**config.mk**
```make
export PLATFORM = ihp-sg13g2
export DESIGN_NAME = bram_1rw_be_flat
export DESIGN_NICKNAME = d
export VERILOG_FILES = /design/src/rtl/bram_1rw_be_pkg.sv /design/src/rtl/bram_1rw_be_if.sv /design/src/rtl/bram_1rw_be_clear_fsm.sv /design/src/rtl/bram_1rw_be.sv /design/src/flat_wrapper.sv
export SDC_FILE = /design/constraint.sdc
export NUM_CORES = 2
export LEC_CHECK = 0
export BUFFER_PORTS_ARGS = -buffer_cell sg13g2_buf_2
export CAP_MARGIN = 20
export CELL_PAD_IN_SITES_DETAIL_PLACEMENT = 0
export CELL_PAD_IN_SITES_GLOBAL_PLACEMENT = 1
export CORE_MARGIN = 35
export CORE_UTILIZATION = 50
export DETAILED_ROUTE_END_ITERATION = 6
export PLACE_DENSITY_LB_ADDON = 0.1
export SYNTH_ARGS = -nofsm -noshare
export SYNTH_HDL_FRONTEND = slang
export SYNTH_HIERARCHICAL = 1
export SYNTH_SLANG_ARGS = --single-unit
export TNS_END_PERCENT = 100
```
**constraint.sdc**
```tcl
create_clock -name clka -period 2.55 [get_ports clka]
set_input_delay 0.51 -clock clka [delete_from_list [all_inputs] [get_ports clka]]
set_output_delay 0.51 -clock clka [all_outputs]
set_load 0.01 [all_outputs]
```
**src/rtl/bram_1rw_be_pkg.sv**
```systemverilog
// bram_1rw_be_pkg: shared encodings for the byte-strobed 1RW BRAM.
// Write-mode codes and clear-sweep FSM states.
package bram_1rw_be_pkg;

  localparam int WM_READ_FIRST  = 0;
  localparam int WM_WRITE_FIRST = 1;
  localparam int WM_NO_CHANGE   = 2;

  typedef enum logic {
    ST_CLEAR = 1'b0,
    ST_READY = 1'b1
  } clr_state_e;

endpackage

```
**src/rtl/bram_1rw_be_if.sv**
```systemverilog
// bram_1rw_be_if: request/response bundle between
// the cache controller (master) and the BRAM (slave).
interface bram_1rw_be_if #(
  parameter int ADDR_WIDTH = 6,
  parameter int DATA_WIDTH = 64,
  parameter int BYTE_WIDTH = 8
);
  localparam int NB = DATA_WIDTH / BYTE_WIDTH;

  logic                  ena;
  logic [NB-1:0]         wea;
  logic [ADDR_WIDTH-1:0] addra;
  logic [DATA_WIDTH-1:0] dina;
  logic [DATA_WIDTH-1:0] douta;
  logic                  douta_valid;
  logic                  rdya;

  modport master (
    output ena, wea, addra, dina,
    input  douta, douta_valid, rdya
  );

  modport slave (
    input  ena, wea, addra, dina,
    output douta, douta_valid, rdya
  );
endinterface

```
**src/rtl/bram_1rw_be_clear_fsm.sv**
```systemverilog
// bram_clear_fsm: post-reset zeroing sweep, one word
// per cycle, then holds READY until the next reset.
module bram_clear_fsm
  import bram_1rw_be_pkg::*;
#(
  parameter int ADDR_WIDTH     = 6,
  parameter int MEMSIZE        = 64,
  parameter int CLEAR_ON_RESET = 1
) (
  input  logic                  clk_i,
  input  logic                  rst_i,
  output logic                  clr_we_o,
  output logic [ADDR_WIDTH-1:0] clr_addr_o,
  output logic                  rdy_o
);
  localparam logic [ADDR_WIDTH-1:0] LAST =
    ADDR_WIDTH'(MEMSIZE - 1);
  localparam clr_state_e ST_INIT =
    (CLEAR_ON_RESET != 0) ? ST_CLEAR : ST_READY;

  clr_state_e            state_q, state_d;
  logic [ADDR_WIDTH-1:0] cnt_q, cnt_d;

  always_ff @(posedge clk_i) begin
    if (rst_i) begin
      state_q <= ST_INIT;
      cnt_q   <= '0;
    end else begin
      state_q <= state_d;
      cnt_q   <= cnt_d;
    end
  end

  always_comb begin
    state_d  = state_q;
    cnt_d    = cnt_q;
    clr_we_o = 1'b0;
    rdy_o    = 1'b0;
    unique case (state_q)
      ST_CLEAR: begin
        clr_we_o = 1'b1;
        cnt_d    = cnt_q + 1'b1;
        if (cnt_q == LAST) begin
          state_d = ST_READY;
          cnt_d   = '0;
        end
      end
      ST_READY: rdy_o = 1'b1;
    endcase
  end

  assign clr_addr_o = cnt_q;

endmodule

```
**src/rtl/bram_1rw_be.sv**
```systemverilog
// bram_1rw_be: single-port BRAM with byte strobes,
// read-during-write mode and 1/2-cycle read latency.
module bram_1rw_be
  import bram_1rw_be_pkg::*;
#(
  parameter int ADDR_WIDTH     = 6,
  parameter int DATA_WIDTH     = 64,
  parameter int BYTE_WIDTH     = 8,
  parameter int MEMSIZE        = 64,
  parameter int WRITE_MODE     = 0,
  parameter int READ_LATENCY   = 1,
  parameter int CLEAR_ON_RESET = 1
) (
  input logic          clka,
  input logic          rsta,
  bram_1rw_be_if.slave bus
);
  localparam int NB = DATA_WIDTH / BYTE_WIDTH;
  localparam int BW = BYTE_WIDTH;
  localparam logic [ADDR_WIDTH:0] LIM = MEMSIZE[ADDR_WIDTH:0];
  localparam bit M_RF = WRITE_MODE == WM_READ_FIRST;
  localparam bit M_WF = WRITE_MODE == WM_WRITE_FIRST;
  localparam bit M_NC = WRITE_MODE == WM_NO_CHANGE;

  if (DATA_WIDTH % BYTE_WIDTH != 0) begin : g_err_bw
    $error("DATA_WIDTH must be a multiple of BYTE_WIDTH");
  end
  if (READ_LATENCY != 1 && READ_LATENCY != 2) begin : g_err_rl
    $error("READ_LATENCY must be 1 or 2");
  end
  if (WRITE_MODE > 2 || WRITE_MODE < 0) begin : g_err_wm
    $error("WRITE_MODE must be 0, 1 or 2");
  end
  if (MEMSIZE > (1 << ADDR_WIDTH)) begin : g_err_ms
    $error("MEMSIZE exceeds address space");
  end

  logic [DATA_WIDTH-1:0] ram [MEMSIZE];

  logic                  clr_we;
  logic [ADDR_WIDTH-1:0] clr_addr;
  logic                  rdy;
  logic                  acc, is_wr, in_rng;
  logic [DATA_WIDTH-1:0] old_w, new_w;
  logic [DATA_WIDTH-1:0] d1_q, d1_d;
  logic                  v1_q, v1_d;

  bram_clear_fsm #(
    .ADDR_WIDTH    (ADDR_WIDTH),
    .MEMSIZE       (MEMSIZE),
    .CLEAR_ON_RESET(CLEAR_ON_RESET)
  ) u_clr (
    .clk_i     (clka),
    .rst_i     (rsta),
    .clr_we_o  (clr_we),
    .clr_addr_o(clr_addr),
    .rdy_o     (rdy)
  );

  assign bus.rdya = rdy;
  assign acc      = bus.ena & rdy & ~rsta;
  assign is_wr    = |bus.wea;
  assign in_rng   = {1'b0, bus.addra} < LIM;
  assign old_w    = in_rng ? ram[bus.addra] : '0;

  always_comb begin
    new_w = old_w;
    for (int i = 0; i < NB; i++) begin
      if (bus.wea[i]) new_w[i*BW +: BW] = bus.dina[i*BW +: BW];
    end
  end

  // Sweep owns the array until rdya rises
  always_ff @(posedge clka) begin
    if (clr_we) begin
      ram[clr_addr] <= '0;
    end else if (acc && is_wr && in_rng) begin
      for (int i = 0; i < NB; i++) begin
        if (bus.wea[i])
          ram[bus.addra][i*BW +: BW] <= bus.dina[i*BW +: BW];
      end
    end
  end

  always_comb begin
    v1_d = 1'b0;
    d1_d = d1_q;
    if (acc) begin
      unique case (1'b1)
        !is_wr: begin
          v1_d = 1'b1;
          d1_d = old_w;
        end
        is_wr && M_RF: begin
          v1_d = 1'b1;
          d1_d = old_w;
        end
        is_wr && M_WF: begin
          v1_d = 1'b1;
          d1_d = in_rng ? new_w : '0;
        end
        is_wr && M_NC: v1_d = 1'b0;
      endcase
    end
  end

  always_ff @(posedge clka) begin
    if (rsta) begin
      v1_q <= 1'b0;
      d1_q <= '0;
    end else begin
      v1_q <= v1_d;
      d1_q <= d1_d;
    end
  end

  if (READ_LATENCY == 2) begin : g_rl2
    logic [DATA_WIDTH-1:0] d2_q;
    logic                  v2_q;

    always_ff @(posedge clka) begin
      if (rsta) begin
        v2_q <= 1'b0;
        d2_q <= '0;
      end else begin
        v2_q <= v1_q;
        if (v1_q) d2_q <= d1_q;
      end
    end

    assign bus.douta       = d2_q;
    assign bus.douta_valid = v2_q;
  end else begin : g_rl1
    assign bus.douta       = d1_q;
    assign bus.douta_valid = v1_q;
  end

endmodule

```
**src/flat_wrapper.sv**
```systemverilog
// flat-port wrapper written by rule: the top's interface ports become plain ports
module bram_1rw_be_flat import bram_1rw_be_pkg::*;
#(
  parameter int ADDR_WIDTH     = 6,
  parameter int DATA_WIDTH     = 64,
  parameter int BYTE_WIDTH     = 8,
  parameter int MEMSIZE        = 64,
  parameter int WRITE_MODE     = 0,
  parameter int READ_LATENCY   = 1,
  parameter int CLEAR_ON_RESET = 1
)
  (clka, rsta, bus_ena, bus_wea, bus_addra, bus_dina, bus_douta, bus_douta_valid, bus_rdya);
  bram_1rw_be_if #(.ADDR_WIDTH(ADDR_WIDTH), .DATA_WIDTH(DATA_WIDTH), .BYTE_WIDTH(BYTE_WIDTH)) bus_i ();
  input logic clka;
  input logic rsta;
  input wire logic [$bits(bus_i.ena)-1:0] bus_ena;
  input wire logic [$bits(bus_i.wea)-1:0] bus_wea;
  input wire logic [$bits(bus_i.addra)-1:0] bus_addra;
  input wire logic [$bits(bus_i.dina)-1:0] bus_dina;
  output wire logic [$bits(bus_i.douta)-1:0] bus_douta;
  output wire logic [$bits(bus_i.douta_valid)-1:0] bus_douta_valid;
  output wire logic [$bits(bus_i.rdya)-1:0] bus_rdya;
  assign bus_i.ena = bus_ena;
  assign bus_i.wea = bus_wea;
  assign bus_i.addra = bus_addra;
  assign bus_i.dina = bus_dina;
  assign bus_douta = bus_i.douta;
  assign bus_douta_valid = bus_i.douta_valid;
  assign bus_rdya = bus_i.rdya;
  bram_1rw_be #(.ADDR_WIDTH(ADDR_WIDTH), .DATA_WIDTH(DATA_WIDTH), .BYTE_WIDTH(BYTE_WIDTH), .MEMSIZE(MEMSIZE), .WRITE_MODE(WRITE_MODE), .READ_LATENCY(READ_LATENCY), .CLEAR_ON_RESET(CLEAR_ON_RESET)) u_core (.clka(clka), .rsta(rsta), .bus(bus_i));
endmodule
```
**ihp-sg13g2_excerpts/config.mk**
```make
# Excerpt of ihp-sg13g2/config.mk
# A value set with ?= is a default, which the design's own settings replace.
export DONT_USE_CELLS += \
sg13g2_lgcp_1 \
sg13g2_sighold \
sg13g2_slgcp_1 \
sg13g2_dfrbp_2
export CORE_MARGIN ?= 17.5
export PLACE_DENSITY ?= 0.65
export MIN_ROUTING_LAYER    ?= Metal2
export MAX_ROUTING_LAYER    ?= Metal5
```
**ihp-sg13g2_excerpts/tech.lef**
```lef
# Excerpt of ihp-sg13g2/lef/sg13g2_tech.lef
LAYER Metal1
  TYPE ROUTING ;
  DIRECTION HORIZONTAL ;
  PITCH 0.42 ;
  WIDTH 0.16 ;
END Metal1
LAYER Metal2
  TYPE ROUTING ;
  DIRECTION VERTICAL ;
  PITCH 0.48 ;
  WIDTH 0.20 ;
END Metal2
LAYER Metal3
  TYPE ROUTING ;
  DIRECTION HORIZONTAL ;
  PITCH 0.42 ;
  WIDTH 0.20 ;
END Metal3
LAYER Metal4
  TYPE ROUTING ;
  DIRECTION VERTICAL ;
  PITCH 0.48 ;
  WIDTH 0.20 ;
END Metal4
LAYER Metal5
  TYPE ROUTING ;
  DIRECTION HORIZONTAL ;
  PITCH 0.42 ;
  WIDTH 0.20 ;
END Metal5
# Excerpt of ihp-sg13g2/lef/sg13g2_stdcell.lef
SITE CoreSite
  CLASS CORE ;
  SIZE 0.48 BY 3.78 ;
END CoreSite
```
**ihp-sg13g2_excerpts/setRC.tcl**
```tcl
# Excerpt of ihp-sg13g2/setRC.tcl
# kohm/um and pF/um, for estimates until the routed wires are extracted.
set_layer_rc -layer Metal2 -resistance 2.53519E-03 -capacitance 1.69121E-04
set_layer_rc -layer Metal3 -resistance 1.54329E-03 -capacitance 1.82832E-04
set_layer_rc -layer Metal4 -resistance 6.31424E-04 -capacitance 1.66454E-04
set_layer_rc -layer Metal5 -resistance 6.84051E-04 -capacitance 8.57431E-05
set_wire_rc -signal -resistance 2.07259E-03 -capacitance 1.73072E-04
set_wire_rc -clock -resistance 2.48603E-03 -capacitance 1.44812E-04
```
**ihp-sg13g2_excerpts/cells.lib**
```liberty
/* Parts of the Liberty data used for synthesis and timing (excerpt, values as in the source). It
   holds, for a selection of cell families, the type with the most total area after synthesis. It
   also covers part of the worst setup path after synthesis. Delay tables are given for some arcs of
   that path, cut to the rows and columns near its slews and loads. The other tables are samples,
   cut to their first index points. Other cells, attributes and tables are omitted. */
/* ihp-sg13g2/lib/sg13g2_stdcell_typ_1p20V_25C.lib */
library (sg13g2_stdcell_typ_1p20V_25C) {
  delay_model : table_lookup;
  capacitive_load_unit (1,pf);
  leakage_power_unit : "1pW";
  time_unit : "1ns";
  voltage_unit : "1V";
  nom_temperature : 25;
  nom_voltage : 1.2;
  operating_conditions (sg13g2_stdcell_typ_1p20V_25C) {
    process : 1;
    temperature : 25;
    voltage : 1.2;
  }
  lu_table_template (TIMING_DELAY_7x7ds1) {
    variable_1 : input_net_transition;
    variable_2 : total_output_net_capacitance;
  }
  power_lut_template (passive_POWER_7x1ds1) {
    variable_1 : input_transition_time;
  }
  cell (sg13g2_and4_1) {
    area : 14.5152;
    pin (X) {
      direction : "output";
      function : "(A*B*C*D)";
      max_capacitance : 0.3;
      timing () {
        related_pin : "D";
        timing_sense : positive_unate;
        timing_type : combinational;
        cell_rise (TIMING_DELAY_7x7ds1) {
          index_1 ("0.0186, 0.0966");
          index_2 ("0.001, 0.0234, 0.039");
          values ( \
            "0.139669, 0.222515, 0.268042", \
            "0.167619, 0.250848, 0.296248" \
          );
        }
      }
    }
    pin (A) {
      direction : "input";
      capacitance : 0.00236977;
    }
    pin (B) {
      direction : "input";
      capacitance : 0.00249579;
    }
    pin (C) {
      direction : "input";
      capacitance : 0.00249119;
    }
    pin (D) {
      direction : "input";
      capacitance : 0.00249915;
    }
  }
  cell (sg13g2_buf_4) {
    area : 14.5152;
    cell_leakage_power : 337.354;
    pin (X) {
      direction : "output";
      function : "A";
      max_capacitance : 1.2;
      timing () {
        related_pin : "A";
        timing_sense : positive_unate;
        timing_type : combinational;
        cell_fall (TIMING_DELAY_7x7ds1) {
          index_1 ("0.0186, 0.0966");
          index_2 ("0.001, 0.0936");
          values ( \
            "0.0624446, 0.126646", \
            "0.0998451, 0.165055" \
          );
        }
      }
    }
    pin (A) {
      direction : "input";
      capacitance : 0.00370215;
    }
  }
  cell (sg13g2_dfrbpq_1) {
    area : 48.9888;
    cell_leakage_power : 510.516;
    pin (Q) {
      direction : "output";
      function : "IQ";
      max_capacitance : 0.3;
    }
    pin (CLK) {
      direction : "input";
      capacitance : 0.00276968;
      internal_power () {
        rise_power (passive_POWER_7x1ds1) {
          index_1 ("0.0186, 0.0966");
          values ( \
            "0.0110468, 0.0106605" \
          );
        }
      }
    }
    pin (D) {
      direction : "input";
      capacitance : 0.00141962;
    }
    pin (RESET_B) {
      direction : "input";
      capacitance : 0.00508666;
    }
    ff (IQ,IQN) {
      clear : "RESET_B'";
      clocked_on : "CLK";
      next_state : "D";
    }
  }
  cell (sg13g2_mux2_1) {
    area : 18.144;
    cell_leakage_power : 246.339;
    pin (X) {
      direction : "output";
      function : "(!S*A0)+(S*A1)";
      max_capacitance : 0.3;
    }
    pin (A0) {
      direction : "input";
      capacitance : 0.00278055;
    }
    pin (A1) {
      direction : "input";
      capacitance : 0.00288461;
    }
    pin (S) {
      direction : "input";
      capacitance : 0.00505031;
    }
  }
  cell (sg13g2_nand3b_1) {
    area : 12.7008;
    pin (Y) {
      direction : "output";
      function : "!(!A_N*B*C)";
      max_capacitance : 0.3;
      timing () {
        related_pin : "A_N";
        timing_sense : positive_unate;
        timing_type : combinational;
        cell_fall (TIMING_DELAY_7x7ds1) {
          index_1 ("0.0186, 0.0966");
          index_2 ("0.001, 0.0234, 0.039");
          values ( \
            "0.0761481, 0.214057, 0.307378", \
            "0.107709, 0.245637, 0.339225" \
          );
        }
      }
    }
    pin (A_N) {
      direction : "input";
      capacitance : 0.00222256;
    }
    pin (B) {
      direction : "input";
      capacitance : 0.00297309;
    }
    pin (C) {
      direction : "input";
      capacitance : 0.00298984;
    }
  }
  cell (sg13g2_nand4_1) {
    area : 10.8864;
    cell_leakage_power : 91.5718;
    pin (Y) {
      direction : "output";
      function : "!(A*B*C*D)";
      max_capacitance : 0.3;
    }
    pin (A) {
      direction : "input";
      capacitance : 0.00287103;
    }
    pin (B) {
      direction : "input";
      capacitance : 0.00301034;
    }
    pin (C) {
      direction : "input";
      capacitance : 0.00302907;
    }
    pin (D) {
      direction : "input";
      capacitance : 0.00299934;
    }
  }
  cell (sg13g2_o21ai_1) {
    area : 9.072;
    pin (Y) {
      direction : "output";
      function : "!((A1+A2)*B1)";
      max_capacitance : 0.3;
      timing () {
        related_pin : "A2";
        timing_sense : negative_unate;
        timing_type : combinational;
        cell_rise (TIMING_DELAY_7x7ds1) {
          index_1 ("0.0186, 0.0966, 0.174");
          index_2 ("0.001, 0.0234");
          values ( \
            "0.0584838, 0.216364", \
            "0.0878974, 0.251992", \
            "0.108542, 0.286795" \
          );
        }
      }
    }
    pin (A1) {
      direction : "input";
      capacitance : 0.00337155;
    }
    pin (A2) {
      direction : "input";
      capacitance : 0.0033406;
    }
    pin (B1) {
      direction : "input";
      capacitance : 0.00320963;
    }
  }
  cell (sg13g2_or2_1) {
    area : 9.072;
    pin (X) {
      direction : "output";
      function : "(A+B)";
      max_capacitance : 0.3;
      timing () {
        related_pin : "B";
        timing_sense : positive_unate;
        timing_type : combinational;
        cell_fall (TIMING_DELAY_7x7ds1) {
          index_1 ("0.0186, 0.0966, 0.174");
          index_2 ("0.001, 0.0234");
          values ( \
            "0.0860163, 0.150795", \
            "0.117977, 0.183621", \
            "0.140645, 0.207804" \
          );
        }
      }
    }
    pin (A) {
      direction : "input";
      capacitance : 0.00246875;
    }
    pin (B) {
      direction : "input";
      capacitance : 0.00229712;
    }
  }
}
```
The excerpt's cells in the synthesized netlist
cells by type
  cell                           number  area (sq um)
  dfrbpq_1                       4,168   204,185.3
  mux2_1                         4,286   77,765.2
  buf_4                          766     11,118.6
  nand4_1                        396     4,311.0
  o21ai_1                        249     2,258.9
  and4_1                         8       116.1
  nand3b_1                       6       76.2
  or2_1                          8       72.6
  types not in the excerpt (28)  3,169   61,434.3
  all cells                      13,056  361,338.3

Slew, load and delay along the worst setup path after synthesis
Ideal clock, no wire load.

start of the path
  path type = input port to flip-flop
  input arrival = 0.5100 ns

arcs
  cell      timing arc  edge in and out  slew at the input (ns)  output load (pF)  arc delay (ns)
  buf_4     A -> X      fall -> fall     0.0000                  0.0075            0.0580
  nand3b_1  A_N -> Y    fall -> fall     0.0205                  0.0084            0.1226
  buf_8     A -> X      fall -> fall     0.1068                  0.0288            0.1135
  or2_1     B -> X      fall -> fall     0.0293                  0.0036            0.0978
  buf_4     A -> X      fall -> fall     0.0297                  0.0218            0.0822
  o21ai_1   A2 -> Y     fall -> rise     0.0318                  0.0087            0.1182
  buf_8     A -> X      rise -> rise     0.1228                  0.0303            0.1138
  and4_1    D -> X      rise -> rise     0.0332                  0.0087            0.1734
  buf_8     A -> X      rise -> rise     0.0608                  0.0425            0.0927
  buf_16    A -> X      rise -> rise     0.0361                  0.0610            0.0764
  buf_8     A -> X      rise -> rise     0.0298                  0.0314            0.0732
  nand4_1   C -> Y      rise -> fall     0.0295                  0.0036            0.1031
  buf_4     A -> X      fall -> fall     0.0843                  0.0400            0.1214
  mux2_1    S -> X      fall -> rise     0.0464                  0.0014            0.1287

at the end point
  data arrival time = 1.9848 ns
  required time = 2.4322 ns
  path slack = 0.4474 ns

==> summary.txt <==
Critical path
  • CP Buf/Inv Count: 7
  • CP max FO: 8
  • Cell family with most CP delay: buffers and inverters
  • Startpoint Class: register
  • CP max-delay cell: a221oi_1
  • CP cell instances: nand3b_1, buf_4, nor2_2, buf_2, nand3_1, buf_1, buf_1, a221oi_1, buf_4, buf_8, nand3_1, buf_4, mux2_1
  • Setup CP Type: register to register
  • Crit path capture type: register
  • Reg-to-reg setup timing slack: 0.17 ns
  • Most numerous cell on the critical path: buf_4
  • CP required: ~3.0 ns
  • Crit path DAT: 2.83 ns
  • CP max stage delay: ~0.33 ns

Logic synthesis
  • Post-synthesis cell count: 13100
  • Top cells by area, synth: dfrbpq_1 57%, mux2_1 22%, mux4_1 11%
  • Post-synthesis mux area share: between 30% and 40%
  • Largest family of logic cells by synthesized area: multiplexers
  • Post-Syn Area: ~360000 um2
  • Post-synth top flop: dfrbpq_1
  • Synth warn: 5
  • Mean post-synth cell area: between 20 and 30 um2
  • XOR/XNOR Fraction of Synth Area: less than 1%
  • Compound-cell area share of the yosys netlist: about 2.0%
  • Seq cells post-synth: approximately 4200
  • Area leader, netlist: dfrbpq_1
  • Simple-Gate Fraction of Synth Area: slightly below 3%
  • Register area share after synthesis: 56.5%
  • Post-synth cell types: 36
  • Synth top area share: 56.5%

STA
  • Hold Worst Slack: ~0.31 ns
  • Fin. Hold Viols: 0
  • Fin. max-slew vios: 0
  • Period Utilization, post-route: slightly above 90%
  • Worst Tran Pin Value: between 0.6 and 0.7 ns
  • Setup ws final: ~0.17 ns
  • Min Tclk post-route: about 2.4 ns
  • Slew margin rel.: between 70% and 80%
  • RSZ-0062 raised after global routing: false
  • Worst clock skew: 0.0226 ns
  • Fmax: between 400 and 500 MHz
  • Max-fanout violation count: 7
  • Setup violators final: 0

Die
  • TAP cells: 0
  • Initial core utilization: approximately half
  • Die Ht: between 900 and 1000 um
  • I/O pin count: ~150
  • Row cnt: between 200 and 250
  • DIE AREA: 847000 um2
  • Core Area: a little over 700000 um2
  • Die X: 920 um

Power
  • Switching power: between 20000 and 25000 uW
  • Power Total: between 150000 and 200000 uW
  • Peak supply drop: approximately 16 mV
  • Reg power frac: 56.5%
  • Clk network pwr share: 39.8%
  • Pwr dens: roughly 350 nW/um2
  • Pint: roughly 130000 uW
  • Comb pwr share: 3.8%
  • Sw Ratio: between 10% and 20%
  • LEAKAGE: between 20 and 25 uW

Place
  • Hpwl dp: around 660000 um
  • DP Cell Count: 18700
  • Place WS: -0.349 ns
  • PortBufs: approximately 150
  • Placed cell areas: around 420000 um2
  • GPL Wtd Cong: 0.486

Cells and area
  • Fin cells: between 15000 and 20000
  • Share of layout cells above drive strength 1: between 15 and 20%
  • Final Net Count: approximately 19000
  • Filler instances: between 30000 and 40000
  • Area of the multi-input gates: 136000 um2
  • Area growth, synth to finish: 24.3%
  • Design area: roughly 450000 um2
  • Sequential cell area: 204000 um2

Global route
  • Gr usage total: between 10% and 20%
  • Pin count of the biggest net entering global routing: 17
  • GR Overflow Total: 0
  • Global-route wire length before repair: 1180000 um
  • Initial antenna violation count: 17
  • Vias in the first global route: roughly 130k

Clock network
  • CTS Hold Bufs: 0
  • CTS max path bufs: 5
  • Clock transition at the registers of the reported paths: 0.02 ns
  • Cts bufs inserted: between 700 and 800
  • TritonCTS clock tree: done
  • Clock latency on the worst-skew pair: 0.57 ns
  • H-tree depth: 7
  • Root Driver: buf_16
  • Clock sinks: ~4200

Detailed routing
  • Per-cell routed wire length: approximately 44 um
  • Post-route DRC: 0
  • Vias/cell: roughly 6.2
  • Via count: between 100k and 150k
  • Final wirelength: ~860000 um
  • DRT Pass-1 Iters: 5
  • Post-route ant nets: 0
  • DRT iter0 DRCs: 6156

Flow run
  • Total of max-cap violations: 0

Min path
  • Hold Crit Class: register to register

Outcome
  • Violated checks: max-fanout violations
  • Status: finished with violations
[logic make-up after synthesis]
family	count (synthesis)
buffers and inverters	1729
AND/OR/NAND/NOR	1139
multiplexers	5336
other	2
XOR/XNOR	2
AO/OA/AOI/OAI	680
flip-flops	4168
[synth_stat cells, types with 128 or more instances]
cell / number
nand4_1: 396
buf_2: 495
mux4_1: 1050
dfrbpq_1: 4168
and2_1: 144
mux2_1: 4286
buf_1: 305
o21ai_1: 249
nand3_1: 163
buf_4: 766
nand2_1: 142
a221oi_1: 128
a21oi_1: 210
[path summary, 6_finish.rpt]
kind / from / endpoint / depth (start not counted)
max: u_core/u_clr/state_q$_SDFF_PP0_ / u_core/ram[19][7]$_DFFE_PP_ / 13
min: u_core/ram[7][24]$_DFFE_PP_ / u_core/ram[7][24]$_DFFE_PP_ / 1
max reg2reg: u_core/u_clr/state_q$_SDFF_PP0_ / u_core/ram[19][7]$_DFFE_PP_ / 13
min reg2reg: u_core/ram[7][24]$_DFFE_PP_ / u_core/ram[7][24]$_DFFE_PP_ / 1
[layout make-up]
type,instances,share of cell area (%)
Antenna cell,22,0.0267
Clock buffer,727,7.34
Inverter,31,0.0380
Multi-Input combinational cell,7157,30.2
Timing Repair Buffer,3170,10.2
Sequential cell,4168,45.5
Tie cell,4168,6.74
[flip-flops by register name, indices dropped and copies added, names as in the netlist]
name	flops
u_core/bus.douta	64
u_core/bus.douta_valid	1
u_core/u_clr/state_q	1
u_core/u_clr/clr_addr_o	6
u_core/ram	4096
[layout by cell type (no fill, tap or decap), types with 22 or more instances in the layout]
master / n
buf_16: 822
dfrbpq_1: 4167
buf_1: 852
buf_8: 751
mux4_1: 1050
nand2b_1: 106
inv_1: 30
nor2_1: 95
tiehi: 4168
and2_1: 143
o21ai_1: 249
nand3_1: 163
antennanp: 22
nand4_1: 396
nand2_1: 142
nor3_1: 30
mux2_1: 4286
a221oi_1: 128
a22oi_1: 81
a21oi_1: 210
buf_2: 722
buf_4: 750
[worst reg2reg max path: stages (launching register included)]
cell and delay (ns):
dfrbpq_2 0.25, nand3b_1 0.18, buf_4 0.13, nor2_2 0.04, buf_2 0.12, nand3_1 0.12
buf_1 0.21, buf_1 0.12, a221oi_1 0.33, buf_4 0.25, buf_8 0.10, nand3_1 0.10
buf_4 0.16, mux2_1 0.16
[repair_timing]
action                     4_1_cts  5_1_grt
setup buffers                    1        1
resized for setup                1        3
pin swaps                        1        1
gates cloned                     0        0
setup endpoints to repair      132     1428
[power groups by stage]
stage          combinational (uW)  sequential, uW  clock [uW]
6_report                     5930           88600       62400
5_1_grt                      6290           88600       64900
4_1_cts                      5850           88600       62500
2_1_floorplan                3900           89300           0
3_3_place_gp                 5840           89400           0
3_5_place_dp                 5830           89400           0
[layer usage]
layer	global-route usage [%]	wire length [um]	vias up
Metal2	29.0	431000	56800
Metal1	-	-	61600
Metal4	0.580	26300	24
Metal3	21.7	398000	2162
Metal5	0	495	-
[stage by stage]
stage,utilization [%],TNS (ns)
after CTS,62.4,0
final,62.4,0
after global placement,57.8,-584.67
after floorplan,-,0
after global routing,62.4,0
after detailed placement,57.8,-515.64
(Power assumes the default switching activity.)
